<file path="src/rtl/rf_pkg.sv">
// rf_pkg: shared widths and helpers for the multiport register file.
// Optional same-cycle write bypass is enabled by the RF_BYPASS_EN macro.
package rf_pkg;

  localparam int RF_DATA_W   = 32;
  localparam int RF_ADDR_W   = 5;
  localparam int RF_ZERO_REG = 0;

  // Bit offset of port i in a flattened bus of w-bit fields.
  function automatic int rf_off(input int i, input int w);
    return i * w;
  endfunction

endpackage

</file>
<file path="src/rtl/rf_scoreboard.sv">
// rf_scoreboard: per-register busy bits and their registered popcount.
// Issue sets a bit, writeback clears it; a set beats a clear on one address.
module rf_scoreboard
  import rf_pkg::*;
#(
  parameter int ADDR_W = RF_ADDR_W
) (
  input  logic                   clk,
  input  logic                   rst,
  input  logic                   we0,
  input  logic [ADDR_W-1:0]      wa0,
  input  logic                   we1,
  input  logic [ADDR_W-1:0]      wa1,
  input  logic                   iss_en,
  input  logic [ADDR_W-1:0]      iss_addr,
  output logic [2**ADDR_W-1:0]   busy,
  output logic [ADDR_W:0]        busy_cnt
);

  localparam int NREG = 2**ADDR_W;

  logic [NREG-1:0] busy_nxt;
  logic [ADDR_W:0] cnt_nxt;

  // Next busy vector: clears first, then the issue set overrides them.
  always_comb begin
    busy_nxt = busy;
    if (we0) busy_nxt[wa0] = 1'b0;
    if (we1) busy_nxt[wa1] = 1'b0;
    if (iss_en) busy_nxt[iss_addr] = 1'b1;
    busy_nxt[RF_ZERO_REG] = 1'b0;
    cnt_nxt = '0;
    for (int j = 0; j < NREG; j++)
      cnt_nxt = cnt_nxt + (ADDR_W+1)'(busy_nxt[j]);
  end

  // Busy flops and the count that always equals their popcount.
  always_ff @(posedge clk) begin
    if (rst) begin
      busy     <= '0;
      busy_cnt <= '0;
    end else begin
      busy     <= busy_nxt;
      busy_cnt <= cnt_nxt;
    end
  end

endmodule

</file>
<file path="src/rtl/rf_multiport.sv">
// rf_multiport: NUM_RD async read ports, two write ports, busy scoreboard.
// Define RF_BYPASS_EN to forward same-cycle write data to the read ports.
module rf_multiport
  import rf_pkg::*;
#(
  parameter int DATA_W = RF_DATA_W,
  parameter int ADDR_W = RF_ADDR_W,
  parameter int NUM_RD = 2
) (
  input  logic                     clk,
  input  logic                     rst,
  input  logic [NUM_RD*ADDR_W-1:0] ra,
  output logic [NUM_RD*DATA_W-1:0] rd,
  output logic [NUM_RD-1:0]        rd_busy,
  input  logic                     we0,
  input  logic [ADDR_W-1:0]        wa0,
  input  logic [DATA_W-1:0]        wd0,
  input  logic                     we1,
  input  logic [ADDR_W-1:0]        wa1,
  input  logic [DATA_W-1:0]        wd1,
  input  logic                     iss_en,
  input  logic [ADDR_W-1:0]        iss_addr,
  output logic [ADDR_W:0]          busy_cnt
);

  localparam int NREG = 2**ADDR_W;
  localparam logic [ADDR_W-1:0] ZERO = ADDR_W'(RF_ZERO_REG);

  logic [DATA_W-1:0] regs [NREG];
  logic [NREG-1:0]   busy;

  logic w0_ok;
  logic w1_ok;
  logic is_ok;

  assign w0_ok = we0 && (wa0 != ZERO);
  assign w1_ok = we1 && (wa1 != ZERO);
  assign is_ok = iss_en && (iss_addr != ZERO);

  rf_scoreboard #(
    .ADDR_W (ADDR_W)
  ) u_sb (
    .clk      (clk),
    .rst      (rst),
    .we0      (w0_ok),
    .wa0      (wa0),
    .we1      (w1_ok),
    .wa1      (wa1),
    .iss_en   (is_ok),
    .iss_addr (iss_addr),
    .busy     (busy),
    .busy_cnt (busy_cnt)
  );

  // Storage; port 1 is written last so it wins an address collision.
  always_ff @(posedge clk) begin
    if (rst) begin
      for (int k = 0; k < NREG; k++)
        regs[k] <= '0;
    end else begin
      if (w0_ok) regs[wa0] <= wd0;
      if (w1_ok) regs[wa1] <= wd1;
    end
  end

  // Read muxes and per-port busy lookup.
  always_comb begin
    logic [ADDR_W-1:0] a;
    a       = '0;
    rd      = '0;
    rd_busy = '0;
    for (int i = 0; i < NUM_RD; i++) begin
      a = ra[rf_off(i, ADDR_W) +: ADDR_W];
      rd[rf_off(i, DATA_W) +: DATA_W] =
        (a == ZERO) ? '0 : regs[a];
      rd_busy[i] = busy[a];
`ifdef RF_BYPASS_EN
      if (w1_ok && wa1 == a)
        rd[rf_off(i, DATA_W) +: DATA_W] = wd1;
      else if (w0_ok && wa0 == a)
        rd[rf_off(i, DATA_W) +: DATA_W] = wd0;
      if (((w0_ok && wa0 == a) || (w1_ok && wa1 == a))
          && !(is_ok && iss_addr == a))
        rd_busy[i] = 1'b0;
`endif
    end
  end

endmodule

</file>
<file path="config.mk">
export PLATFORM = ihp-sg13g2
export DESIGN_NAME = rf_multiport
export DESIGN_NICKNAME = d
export VERILOG_FILES = /design/src/rtl/rf_pkg.sv /design/src/rtl/rf_scoreboard.sv /design/src/rtl/rf_multiport.sv
export SDC_FILE = /design/constraint.sdc
export NUM_CORES = 2
export LEC_CHECK = 0
export ABC_CLOCK_PERIOD_IN_PS = 4400
export BUFFER_PORTS_ARGS = -buffer_cell sg13g2_buf_2
export CAP_MARGIN = 20
export CORE_ASPECT_RATIO = 0.7
export CORE_MARGIN = 24
export CORE_UTILIZATION = 45
export CTS_CLUSTER_DIAMETER = 50
export DETAILED_ROUTE_END_ITERATION = 12
export SLEW_MARGIN = 20
export SYNTH_ARGS = -nofsm -noshare
export SYNTH_HDL_FRONTEND = slang
export SYNTH_HIERARCHICAL = 1
export SYNTH_SLANG_ARGS = --single-unit
</file>
<file path="constraint.sdc">
create_clock -name clk -period 4.4 [get_ports clk]
set_clock_uncertainty 0.05 [all_clocks]
set_input_delay 0.88 -clock clk [delete_from_list [all_inputs] [get_ports clk]]
set_output_delay 0.88 -clock clk [all_outputs]
set_load 0.05 [all_outputs]
</file>
<file path="ihp-sg13g2_excerpts/config.mk">
# Some lines of ihp-sg13g2/config.mk
# A value set with ?= is a default, which the design's own settings replace.
export DONT_USE_CELLS += \
sg13g2_lgcp_1 \
sg13g2_sighold \
sg13g2_slgcp_1 \
sg13g2_dfrbp_2
export IO_PLACER_V ?= Metal2
export IO_PLACER_H ?= Metal3
export CORE_MARGIN ?= 17.5
export PLACE_DENSITY ?= 0.65
export MIN_ROUTING_LAYER    ?= Metal2
export MAX_ROUTING_LAYER    ?= Metal5
</file>
<file path="ihp-sg13g2_excerpts/tech.lef">
# Some lines of ihp-sg13g2/lef/sg13g2_tech.lef
LAYER Metal1
  TYPE ROUTING ;
  DIRECTION HORIZONTAL ;
  PITCH 0.42 ;
  WIDTH 0.16 ;
END Metal1
LAYER Metal2
  TYPE ROUTING ;
  DIRECTION VERTICAL ;
  PITCH 0.48 ;
  WIDTH 0.20 ;
END Metal2
LAYER Metal3
  TYPE ROUTING ;
  DIRECTION HORIZONTAL ;
  PITCH 0.42 ;
  WIDTH 0.20 ;
END Metal3
LAYER Metal4
  TYPE ROUTING ;
  DIRECTION VERTICAL ;
  PITCH 0.48 ;
  WIDTH 0.20 ;
END Metal4
LAYER Metal5
  TYPE ROUTING ;
  DIRECTION HORIZONTAL ;
  PITCH 0.42 ;
  WIDTH 0.20 ;
END Metal5
# Some lines of ihp-sg13g2/lef/sg13g2_stdcell.lef
SITE CoreSite
  CLASS CORE ;
  SIZE 0.48 BY 3.78 ;
END CoreSite
</file>
<file path="ihp-sg13g2_excerpts/setRC.tcl">
# Some lines of ihp-sg13g2/setRC.tcl
# Resistance in kohm and capacitance in pF, per um of wire. Final timing uses extracted values instead.
set_layer_rc -layer Metal2 -resistance 2.53519E-03 -capacitance 1.69121E-04
set_layer_rc -layer Metal3 -resistance 1.54329E-03 -capacitance 1.82832E-04
set_layer_rc -layer Metal4 -resistance 6.31424E-04 -capacitance 1.66454E-04
set_layer_rc -layer Metal5 -resistance 6.84051E-04 -capacitance 8.57431E-05
set_wire_rc -signal -resistance 2.07259E-03 -capacitance 1.73072E-04
set_wire_rc -clock -resistance 2.48603E-03 -capacitance 1.44812E-04
</file>
<file path="ihp-sg13g2_excerpts/cells.lib">
/* An excerpt, not the whole library; the values are those that the flow read. Cells: for some kinds
   of gate, the type with the most total area after synthesis. Some cells of the worst setup path
   after layout are included. Some of that path's arcs have their delay table, with only the index
   points near the path's slews and loads. Of an arc's conditions, only those that set its delay on
   the path are kept. The other tables are samples, cut to their first index points. Other cells,
   attributes and tables are omitted. */
/* ihp-sg13g2/lib/sg13g2_stdcell_typ_1p20V_25C.lib */
library (sg13g2_stdcell_typ_1p20V_25C) {
  delay_model : table_lookup;
  capacitive_load_unit (1,pf);
  leakage_power_unit : "1pW";
  time_unit : "1ns";
  voltage_unit : "1V";
  input_threshold_pct_fall : 50;
  input_threshold_pct_rise : 50;
  nom_temperature : 25;
  nom_voltage : 1.2;
  output_threshold_pct_fall : 50;
  output_threshold_pct_rise : 50;
  slew_lower_threshold_pct_fall : 20;
  slew_lower_threshold_pct_rise : 20;
  slew_upper_threshold_pct_fall : 80;
  slew_upper_threshold_pct_rise : 80;
  operating_conditions (sg13g2_stdcell_typ_1p20V_25C) {
    process : 1;
    temperature : 25;
    voltage : 1.2;
  }
  power_lut_template (POWER_7x7ds1) {
    variable_1 : input_transition_time;
    variable_2 : total_output_net_capacitance;
  }
  lu_table_template (TIMING_DELAY_7x7ds1) {
    variable_1 : input_net_transition;
    variable_2 : total_output_net_capacitance;
  }
  power_lut_template (passive_POWER_7x1ds1) {
    variable_1 : input_transition_time;
  }
  cell (sg13g2_a21oi_1) {
    area : 9.072;
    cell_leakage_power : 114.477;
    pin (Y) {
      direction : "output";
      function : "!((A1*A2)+B1)";
    }
    pin (A1) {
      direction : "input";
      capacitance : 0.00301392;
    }
    pin (A2) {
      direction : "input";
      capacitance : 0.00304949;
    }
    pin (B1) {
      direction : "input";
      capacitance : 0.00287829;
    }
  }
  cell (sg13g2_a221oi_1) {
    area : 14.5152;
    pin (Y) {
      direction : "output";
      function : "!((A1*A2)+(B1*B2)+C1)";
      timing () {
        related_pin : "B1";
        timing_sense : negative_unate;
        timing_type : combinational;
        when : "(A1 * !A2 * B2 * !C1)";
        cell_rise (TIMING_DELAY_7x7ds1) {
          index_1 ("0.0186, 0.0966");
          index_2 ("0.001, 0.0234");
          values ( \
            "0.0954356, 0.296232", \
            "0.122105, 0.32595" \
          );
        }
      }
    }
    pin (A1) {
      direction : "input";
      capacitance : 0.00296655;
    }
    pin (A2) {
      direction : "input";
      capacitance : 0.00300247;
    }
    pin (B1) {
      direction : "input";
      capacitance : 0.00292453;
    }
    pin (B2) {
      direction : "input";
      capacitance : 0.00302059;
    }
    pin (C1) {
      direction : "input";
      capacitance : 0.0028559;
    }
  }
  cell (sg13g2_and4_2) {
    area : 16.3296;
    pin (X) {
      direction : "output";
      function : "(A*B*C*D)";
      timing () {
        related_pin : "D";
        timing_sense : positive_unate;
        timing_type : combinational;
        cell_rise (TIMING_DELAY_7x7ds1) {
          index_1 ("0.0966, 0.174, 0.3294, 0.6408");
          index_2 ("0.001, 0.0468");
          values ( \
            "0.1966, 0.295924", \
            "0.218312, 0.318436", \
            "0.252832, 0.35552", \
            "0.306838, 0.415002" \
          );
        }
      }
    }
    pin (A) {
      direction : "input";
      capacitance : 0.00237367;
    }
    pin (B) {
      direction : "input";
      capacitance : 0.00249258;
    }
    pin (C) {
      direction : "input";
      capacitance : 0.00249039;
    }
    pin (D) {
      direction : "input";
      capacitance : 0.0024971;
    }
  }
  cell (sg13g2_buf_2) {
    area : 9.072;
    pin (X) {
      direction : "output";
      function : "A";
      timing () {
        related_pin : "A";
        timing_sense : positive_unate;
        timing_type : combinational;
        cell_rise (TIMING_DELAY_7x7ds1) {
          index_1 ("0.0186, 0.0966");
          index_2 ("0.001, 0.0468, 0.078");
          values ( \
            "0.0560683, 0.126202, 0.169967", \
            "0.0935084, 0.164723, 0.20844" \
          );
        }
      }
    }
    pin (A) {
      direction : "input";
      capacitance : 0.00261926;
    }
  }
  cell (sg13g2_dfrbpq_1) {
    area : 48.9888;
    cell_leakage_power : 510.516;
    pin (Q) {
      direction : "output";
      function : "IQ";
    }
    pin (CLK) {
      direction : "input";
      capacitance : 0.00276968;
      internal_power () {
        rise_power (passive_POWER_7x1ds1) {
          index_1 ("0.0186, 0.0966, 0.174");
          values ( \
            "0.0110468, 0.0106605, 0.0106869" \
          );
        }
      }
    }
    pin (D) {
      direction : "input";
      capacitance : 0.00141962;
    }
    pin (RESET_B) {
      direction : "input";
      capacitance : 0.00508666;
    }
    ff (IQ,IQN) {
      clear : "RESET_B'";
      clocked_on : "CLK";
      next_state : "D";
    }
  }
  cell (sg13g2_mux4_1) {
    area : 38.1024;
    cell_leakage_power : 464.975;
    pin (X) {
      direction : "output";
      function : "(A0*(!S0*!S1))+(A1*(S0*!S1))+(A2*(!S0*S1))+(A3*(S0*S1))";
      internal_power () {
        related_pin : "S1";
        rise_power (POWER_7x7ds1) {
          index_1 ("0.0186, 0.0966, 0.174");
          index_2 ("0.001, 0.0234, 0.039");
          values ( \
            "0.00743647, 0.00773567, 0.00778137", \
            "0.00772987, 0.00809227, 0.00811607", \
            "0.00800182, 0.00827592, 0.00834792" \
          );
        }
      }
    }
    pin (A0) {
      direction : "input";
      capacitance : 0.0027824;
    }
    pin (A1) {
      direction : "input";
      capacitance : 0.00275974;
    }
    pin (A2) {
      direction : "input";
      capacitance : 0.00278105;
    }
    pin (A3) {
      direction : "input";
      capacitance : 0.00284281;
    }
    pin (S0) {
      direction : "input";
      capacitance : 0.00824878;
    }
    pin (S1) {
      direction : "input";
      capacitance : 0.00501805;
    }
  }
  cell (sg13g2_nand2_1) {
    area : 7.2576;
    cell_leakage_power : 81.2456;
    pin (Y) {
      direction : "output";
      function : "!(A*B)";
    }
    pin (A) {
      direction : "input";
      capacitance : 0.00288593;
    }
    pin (B) {
      direction : "input";
      capacitance : 0.00297812;
    }
  }
  cell (sg13g2_nor4_1) {
    area : 10.8864;
    pin (Y) {
      direction : "output";
      function : "!(A+B+C+D)";
      timing () {
        related_pin : "D";
        timing_sense : negative_unate;
        timing_type : combinational;
        cell_fall (TIMING_DELAY_7x7ds1) {
          index_1 ("0.0186, 0.0966");
          index_2 ("0.001, 0.0234");
          values ( \
            "0.0254532, 0.076734", \
            "0.0511428, 0.123533" \
          );
        }
      }
    }
    pin (A) {
      direction : "input";
      capacitance : 0.00298675;
    }
    pin (B) {
      direction : "input";
      capacitance : 0.003003;
    }
    pin (C) {
      direction : "input";
      capacitance : 0.00297233;
    }
    pin (D) {
      direction : "input";
      capacitance : 0.00283259;
    }
  }
  cell (sg13g2_o21ai_1) {
    area : 9.072;
    cell_leakage_power : 126.64;
    pin (Y) {
      direction : "output";
      function : "!((A1+A2)*B1)";
      timing () {
        related_pin : "A1";
        timing_sense : negative_unate;
        timing_type : combinational;
        cell_rise (TIMING_DELAY_7x7ds1) {
          index_1 ("0.0966, 0.174");
          index_2 ("0.001, 0.0234, 0.039");
          values ( \
            "0.0953483, 0.256032, 0.363672", \
            "0.113884, 0.283765, 0.391799" \
          );
        }
      }
    }
    pin (A1) {
      direction : "input";
      capacitance : 0.00337155;
    }
    pin (A2) {
      direction : "input";
      capacitance : 0.0033406;
    }
    pin (B1) {
      direction : "input";
      capacitance : 0.00320963;
    }
  }
  cell (sg13g2_xnor2_1) {
    area : 14.5152;
    pin (Y) {
      direction : "output";
      function : "!(A^B)";
      timing () {
        related_pin : "A";
        timing_sense : non_unate;
        timing_type : combinational;
        cell_rise (TIMING_DELAY_7x7ds1) {
          index_1 ("0.174, 0.3294");
          index_2 ("0.0234, 0.039");
          values ( \
            "0.246367, 0.337443", \
            "0.295512, 0.392438" \
          );
        }
      }
    }
    pin (A) {
      direction : "input";
      capacitance : 0.00562179;
    }
    pin (B) {
      direction : "input";
      capacitance : 0.00508831;
    }
  }
}
</file>
# The excerpt's cells in the synthesized netlist
[synth_cell_usage] lib_cell="dfrbpq_1" n=1028 area_um2=50360.5
[synth_cell_usage] lib_cell="mux4_1" n=435 area_um2=16574.5
[synth_cell_usage] lib_cell="nand2_1" n=1254 area_um2=9101.0
[synth_cell_usage] lib_cell="o21ai_1" n=790 area_um2=7166.9
[synth_cell_usage] lib_cell="a21oi_1" n=751 area_um2=6813.1
[synth_cell_usage] lib_cell="buf_2" n=298 area_um2=2703.5
[synth_cell_usage] lib_cell="a221oi_1" n=84 area_um2=1219.3
[synth_cell_usage] lib_cell="xnor2_1" n=23 area_um2=333.8
[synth_cell_usage] lib_cell="nor4_1" n=7 area_um2=76.2
[synth_cell_usage] lib_cell="and4_2" n=1 area_um2=16.3
[synth_cell_usage] lib_cell="other types (33)" n=3633 area_um2=38969.2
[synth_cell_usage] lib_cell="total" n=8304 area_um2=133334.3

# Worst setup path after layout, arc by arc
# With extracted wires. A load is pins plus wire; the timer also models wire resistance, so a delay can differ from the table's value at that load.
[layout_launch] path_type="input port to flip-flop" input_arrival_ns=0.8800
[layout_arcs] lib_cell="buf_2" arc="A to X" edges="rise to rise" wire_delay_in_ns=0.0007 input_transition_ns=0.0014 fanout=5 load_pF=0.0226 arc_delay_ns=0.0807 out_arrival_ns=0.9614
[layout_arcs] lib_cell="or2_1" arc="A to X" edges="rise to rise" wire_delay_in_ns=0.0003 input_transition_ns=0.0552 fanout=2 load_pF=0.0075 arc_delay_ns=0.0931 out_arrival_ns=1.0548
[layout_arcs] lib_cell="nor4_1" arc="D to Y" edges="rise to fall" wire_delay_in_ns=0.0001 input_transition_ns=0.0406 fanout=1 load_pF=0.0034 arc_delay_ns=0.0390 out_arrival_ns=1.0939
[layout_arcs] lib_cell="nor2b_1" arc="A to Y" edges="fall to rise" wire_delay_in_ns=0.0000 input_transition_ns=0.0424 fanout=5 load_pF=0.0220 arc_delay_ns=0.1699 out_arrival_ns=1.2638
[layout_arcs] lib_cell="nor2b_1" arc="B_N to Y" edges="rise to rise" wire_delay_in_ns=0.0004 input_transition_ns=0.1955 fanout=7 load_pF=0.0340 arc_delay_ns=0.3239 out_arrival_ns=1.5881
[layout_arcs] lib_cell="nand4_1" arc="C to Y" edges="rise to fall" wire_delay_in_ns=0.0007 input_transition_ns=0.2965 fanout=2 load_pF=0.0075 arc_delay_ns=0.2032 out_arrival_ns=1.7921
[layout_arcs] lib_cell="nand3_1" arc="B to Y" edges="fall to rise" wire_delay_in_ns=0.0001 input_transition_ns=0.1369 fanout=4 load_pF=0.0176 arc_delay_ns=0.1314 out_arrival_ns=1.9235
[layout_arcs] lib_cell="a221oi_1" arc="B1 to Y" edges="rise to fall" wire_delay_in_ns=0.0002 input_transition_ns=0.1049 fanout=2 load_pF=0.0090 arc_delay_ns=0.1176 out_arrival_ns=2.0413
[layout_arcs] lib_cell="o21ai_1" arc="A1 to Y" edges="fall to rise" wire_delay_in_ns=0.0001 input_transition_ns=0.1197 fanout=2 load_pF=0.0089 arc_delay_ns=0.1585 out_arrival_ns=2.1999
[layout_arcs] lib_cell="and2_1" arc="B to X" edges="rise to rise" wire_delay_in_ns=0.0001 input_transition_ns=0.1274 fanout=1 load_pF=0.0066 arc_delay_ns=0.1275 out_arrival_ns=2.3275
[layout_arcs] lib_cell="xor2_1" arc="A to X" edges="rise to rise" wire_delay_in_ns=0.0000 input_transition_ns=0.0409 fanout=3 load_pF=0.0245 arc_delay_ns=0.2218 out_arrival_ns=2.5494
[layout_arcs] lib_cell="xnor2_1" arc="A to Y" edges="rise to rise" wire_delay_in_ns=0.0010 input_transition_ns=0.2230 fanout=7 load_pF=0.0305 arc_delay_ns=0.3038 out_arrival_ns=2.8542
[layout_arcs] lib_cell="a221oi_1" arc="A1 to Y" edges="rise to fall" wire_delay_in_ns=0.0002 input_transition_ns=0.2817 fanout=1 load_pF=0.0068 arc_delay_ns=0.1725 out_arrival_ns=3.0270
[layout_arcs] lib_cell="nor4_2" arc="B to Y" edges="fall to rise" wire_delay_in_ns=0.0000 input_transition_ns=0.1313 fanout=6 load_pF=0.0227 arc_delay_ns=0.2712 out_arrival_ns=3.2982
[layout_arcs] lib_cell="and4_2" arc="D to X" edges="rise to rise" wire_delay_in_ns=0.0001 input_transition_ns=0.2437 fanout=4 load_pF=0.0165 arc_delay_ns=0.2679 out_arrival_ns=3.5662
[layout_arcs] lib_cell="nor3_1" arc="B to Y" edges="rise to fall" wire_delay_in_ns=0.0003 input_transition_ns=0.0679 fanout=1 load_pF=0.0038 arc_delay_ns=0.0529 out_arrival_ns=3.6194
[layout_arcs] lib_cell="o21ai_1" arc="A2 to Y" edges="fall to rise" wire_delay_in_ns=0.0000 input_transition_ns=0.0554 fanout=4 load_pF=0.0211 arc_delay_ns=0.2165 out_arrival_ns=3.8359
[layout_arcs] lib_cell="buf_1" arc="A to X" edges="rise to rise" wire_delay_in_ns=0.0004 input_transition_ns=0.2357 fanout=5 load_pF=0.0268 arc_delay_ns=0.1928 out_arrival_ns=4.0291
[layout_arcs] lib_cell="and2_1" arc="B to X" edges="rise to rise" wire_delay_in_ns=0.0002 input_transition_ns=0.1163 fanout=2 load_pF=0.0096 arc_delay_ns=0.1338 out_arrival_ns=4.1631
[layout_arcs] lib_cell="nor3_1" arc="B to Y" edges="rise to fall" wire_delay_in_ns=0.0001 input_transition_ns=0.0541 fanout=1 load_pF=0.0044 arc_delay_ns=0.0488 out_arrival_ns=4.2121
[layout_arcs] lib_cell="a221oi_1" arc="B1 to Y" edges="fall to rise" wire_delay_in_ns=0.0000 input_transition_ns=0.0361 fanout=1 load_pF=0.0032 arc_delay_ns=0.1210 out_arrival_ns=4.3331
[layout_capture] arrival_time_ns=4.3332 required_time_ns=4.6538 slack_ns=0.3207

==> flow_summary.json <==
{
  "status": "finished with violations",
  "failed_checks": "max-fanout violations",
  "drv_fanout": 2,
  "crit_path_start_kind": "input pin",
  "setup_violations": 0,
  "route.detailed.drc": 0,
  "place.detailed.instances": 9860,
  "cts.htree.levels": 5,
  "min_period_over_period_pct": 92.7,
  "drt-initial-drc-count": 6269,
  "clk_transition_reported_paths_ns": 0.02,
  "gp_congestion": 0.563,
  "synthToLayoutAreaGrowth_pct": 12.3,
  "fin_cells": 10200,
  "final_hold_fails": 0,
  "hold_path.class": "reg -> reg",
  "dp_worst_setup_slack_ns": -0.0357,
  "die_area_sq_um": 352000,
  "worst_slack_ns": 0.321,
  "grt_pass1_vias": 66300,
  "pwr_density_cell_nw_per_um2": 174,
  "finalMaxSlewViolations": 0,
  "cp-end-kind": "register",
  "max-vdd-ir-drop_uv": 4620,
  "worstMarginPinSlew_ns": 1.73,
  "wire_length_of_the_first_global_routing_pass_um": 584000,
  "die_x_um": 699,
  "synth_cells": 8304,
  "grt_util_metal3_pct": 26.1,
  "routedWlPerCell_um": 41.4,
  "layout.nets": 10200,
  "initial_antenna_violation_count": 16,
  "maximum_clock_rate_ghz": 0.245,
  "postSynthRegisterBits": 1028,
  "setup-tns-final_ns": 0,
  "synth_comb_area_leader": "simple AND/OR/NAND/NOR gates",
  "grt_remaining_overflow": 0,
  "avgViaCountPerCell": 6.96,
  "slew_headroom_pct": 31.1,
  "synth_simple_gate_area_share_pct": 17.8,
  "max_cap_viol_count": 0,
  "critPathKind": "in -> reg",
  "cts_tree": "built",
  "grt_setup_unrepaired": "no",
  "synth-main-ff-cell": "dfrbpq_1",
  "cts_sinks": 1028,
  "die_height_um": 503,
  "final.hold.worst_slack_ns": 0.244,
  "hold_path_depth": 2,
  "max-clock-path-buffers": 4,
  "timing.hold.worst.start": "regs[4][8]",
  "p_total_mw": 26.1,
  "tritoncts_buffers": 205,
  "p_leak_nw": 9680,
  "synth_compound_gate_area_share_pct": 15.3,
  "synth_xor_xnor_area_share_pct": 0.370,
  "drt.antenna.violating_nets": 0,
  "layout.cell_area.non_filler_sq_um": 150000,
  "placedInstanceArea_sq_um": 139000,
  "initial_core_util_pct": 45.6,
  "clkLatencyLatePin_ns": 0.45,
  "number_of_fill_cells_in_the_layout": 16600,
  "floorplan.rows": 119,
  "critical_path_required_ns": 4.65,
  "grt_max_degree": 17,
  "final_core_util_pct": 51.2,
  "track_usage_pct": 14.8,
  "register_area_share_after_synthesis_pct": 37.8,
  "global_route.usage.metal2_pct": 31.5,
  "busiest_layer": "Metal2",
  "boundaryPins": 166,
  "crit_fanout": 7,
  "post_synth.cell_area_avg_sq_um": 16.1,
  "min_period_ns": 4.08,
  "synth.mux.area_fraction_pct": 15.3,
  "timing.critical_path.arrival_ns": 4.33,
  "cts.hold.buffers_added": 0,
  "yosys_warnings": 4,
  "core-area_sq_um": 293000,
  "postRouteWirelength_um": 421000,
  "r2r_start": "u_sb/busy[14]",
  "drt_pass1_iterations": 7,
  "detailed_place_hpwl_um": 335000,
  "crit_path_start": "wa1[1]",
  "tapCellCount": 0,
  "cts-resized-gates": 0,
  "groute.layer.metal4.usage_pct": 1.36,
  "dr_total_vias": 70700,
  "synth_cell_type_count": 43,
  "r2r.worst_path.cells": 16,
  "cts_post_setup_buffers_inserted": 0,
  "post_route_cells_drive_above_1_share_pct": 7.88,
  "numPortBuffers": 164,
  "clk_root_buffer_cell": "buf_16",
  "post_synth_instance_area_sq_um": 133000
}
-- synth_stat cells (all sizes together), types with 79 or more instances --
cell type	instances	share of area, %
and2	79	0.54
inv	606	2.5
nand3	378	2.6
o21ai	790	5.4
nor3	633	4.5
nand2	1282	7.1
a21oi	783	5.5
dfrbpq	1028	38
mux2	211	2.9
a221oi	84	0.91
mux4	435	12
a22oi	397	3.2
buf	1073	11
nor2	240	1.4
-- logic make-up (layout without fill, tap and decap cells) --
family,after synthesis,count (layout)
xor gates and xnor gates,34,34
AOI/OAI and AO/OA,2093,2093
muxes,646,646
other,3,1038
DFF,1028,1028
buffers and inverters,1679,2507
and+or+nand+nor,2821,2821
-- worst max-delay path, cell delays in order --
cell and delay, ns:
buf_2 0.08, or2_1 0.09, nor4_1 0.04, nor2b_1 0.17, nor2b_1 0.32, nand4_1 0.20
nand3_1 0.13, a221oi_1 0.12, o21ai_1 0.16, and2_1 0.13, xor2_1 0.22, xnor2_1 0.30
a221oi_1 0.17, nor4_2 0.27, and4_2 0.27, nor3_1 0.05, o21ai_1 0.22, buf_1 0.19
and2_1 0.13, nor3_1 0.05, a221oi_1 0.12
-- placed cells by master (no fill, tap or decap), types with 31 or more instances in the layout --
master / count
nand2_1: 1254
buf_1: 1220
dfrbpq_1: 1028
tiehi: 1028
o21ai_1: 790
a21oi_1: 751
inv_1: 631
nor3_1: 604
mux4_1: 435
a22oi_1: 397
nand3_1: 378
buf_2: 328
buf_16: 215
mux2_1: 211
nor2_1: 203
a221oi_1: 84
and2_1: 79
nand2b_1: 41
a21o_1: 39
nand4_1: 38
buf_8: 38
nor2_2: 37
buf_4: 34
a21oi_2: 32
inv_2: 31
-- sequential cells by signal, summed over array words and instances (netlist names) --
| register | count |
|---|---|
| regs | 992 |
| u_sb/busy | 31 |
| u_sb/busy_cnt | 5 |
-- layer usage --
metal   wire length [um]  vias to the layer above
Metal5              6180                        -
Metal4             35000                      286
Metal3            204000                     4169
Metal2            176000                    33300
Metal1                 -                    33000
-- layout make-up --
type                            instances  area [sq um]  area share (%)
Antenna cell                            8          43.5          0.0291
Clock buffer                          232         10200            6.78
Clock inverter                         66           468           0.313
Inverter                              606          3300            2.20
Multi-Input combinational cell       5594         65100            43.5
Sequential cell                      1028         50400            33.6
Tie cell                             1030          7480            4.99
Timing Repair Buffer                 1603         12800            8.56
-- path summary, 6_finish.rpt --
path,to,slack (ns)
hold reg to reg,regs[4][8],0.24
hold / removal,regs[4][8],0.24
setup reg to reg,u_sb/busy_cnt[4],1.09
setup / recovery,u_sb/busy_cnt[4],0.32
-- power by group --
group / switching (mW) / internal [mW] / total [mW]
combinational: 1.26 / 0.801 / 2.06
sequential: 0.0766 / 12.8 / 12.9
clock: 3.62 / 7.46 / 11.1
No activity file was read; power rests on OpenSTA's default activity.
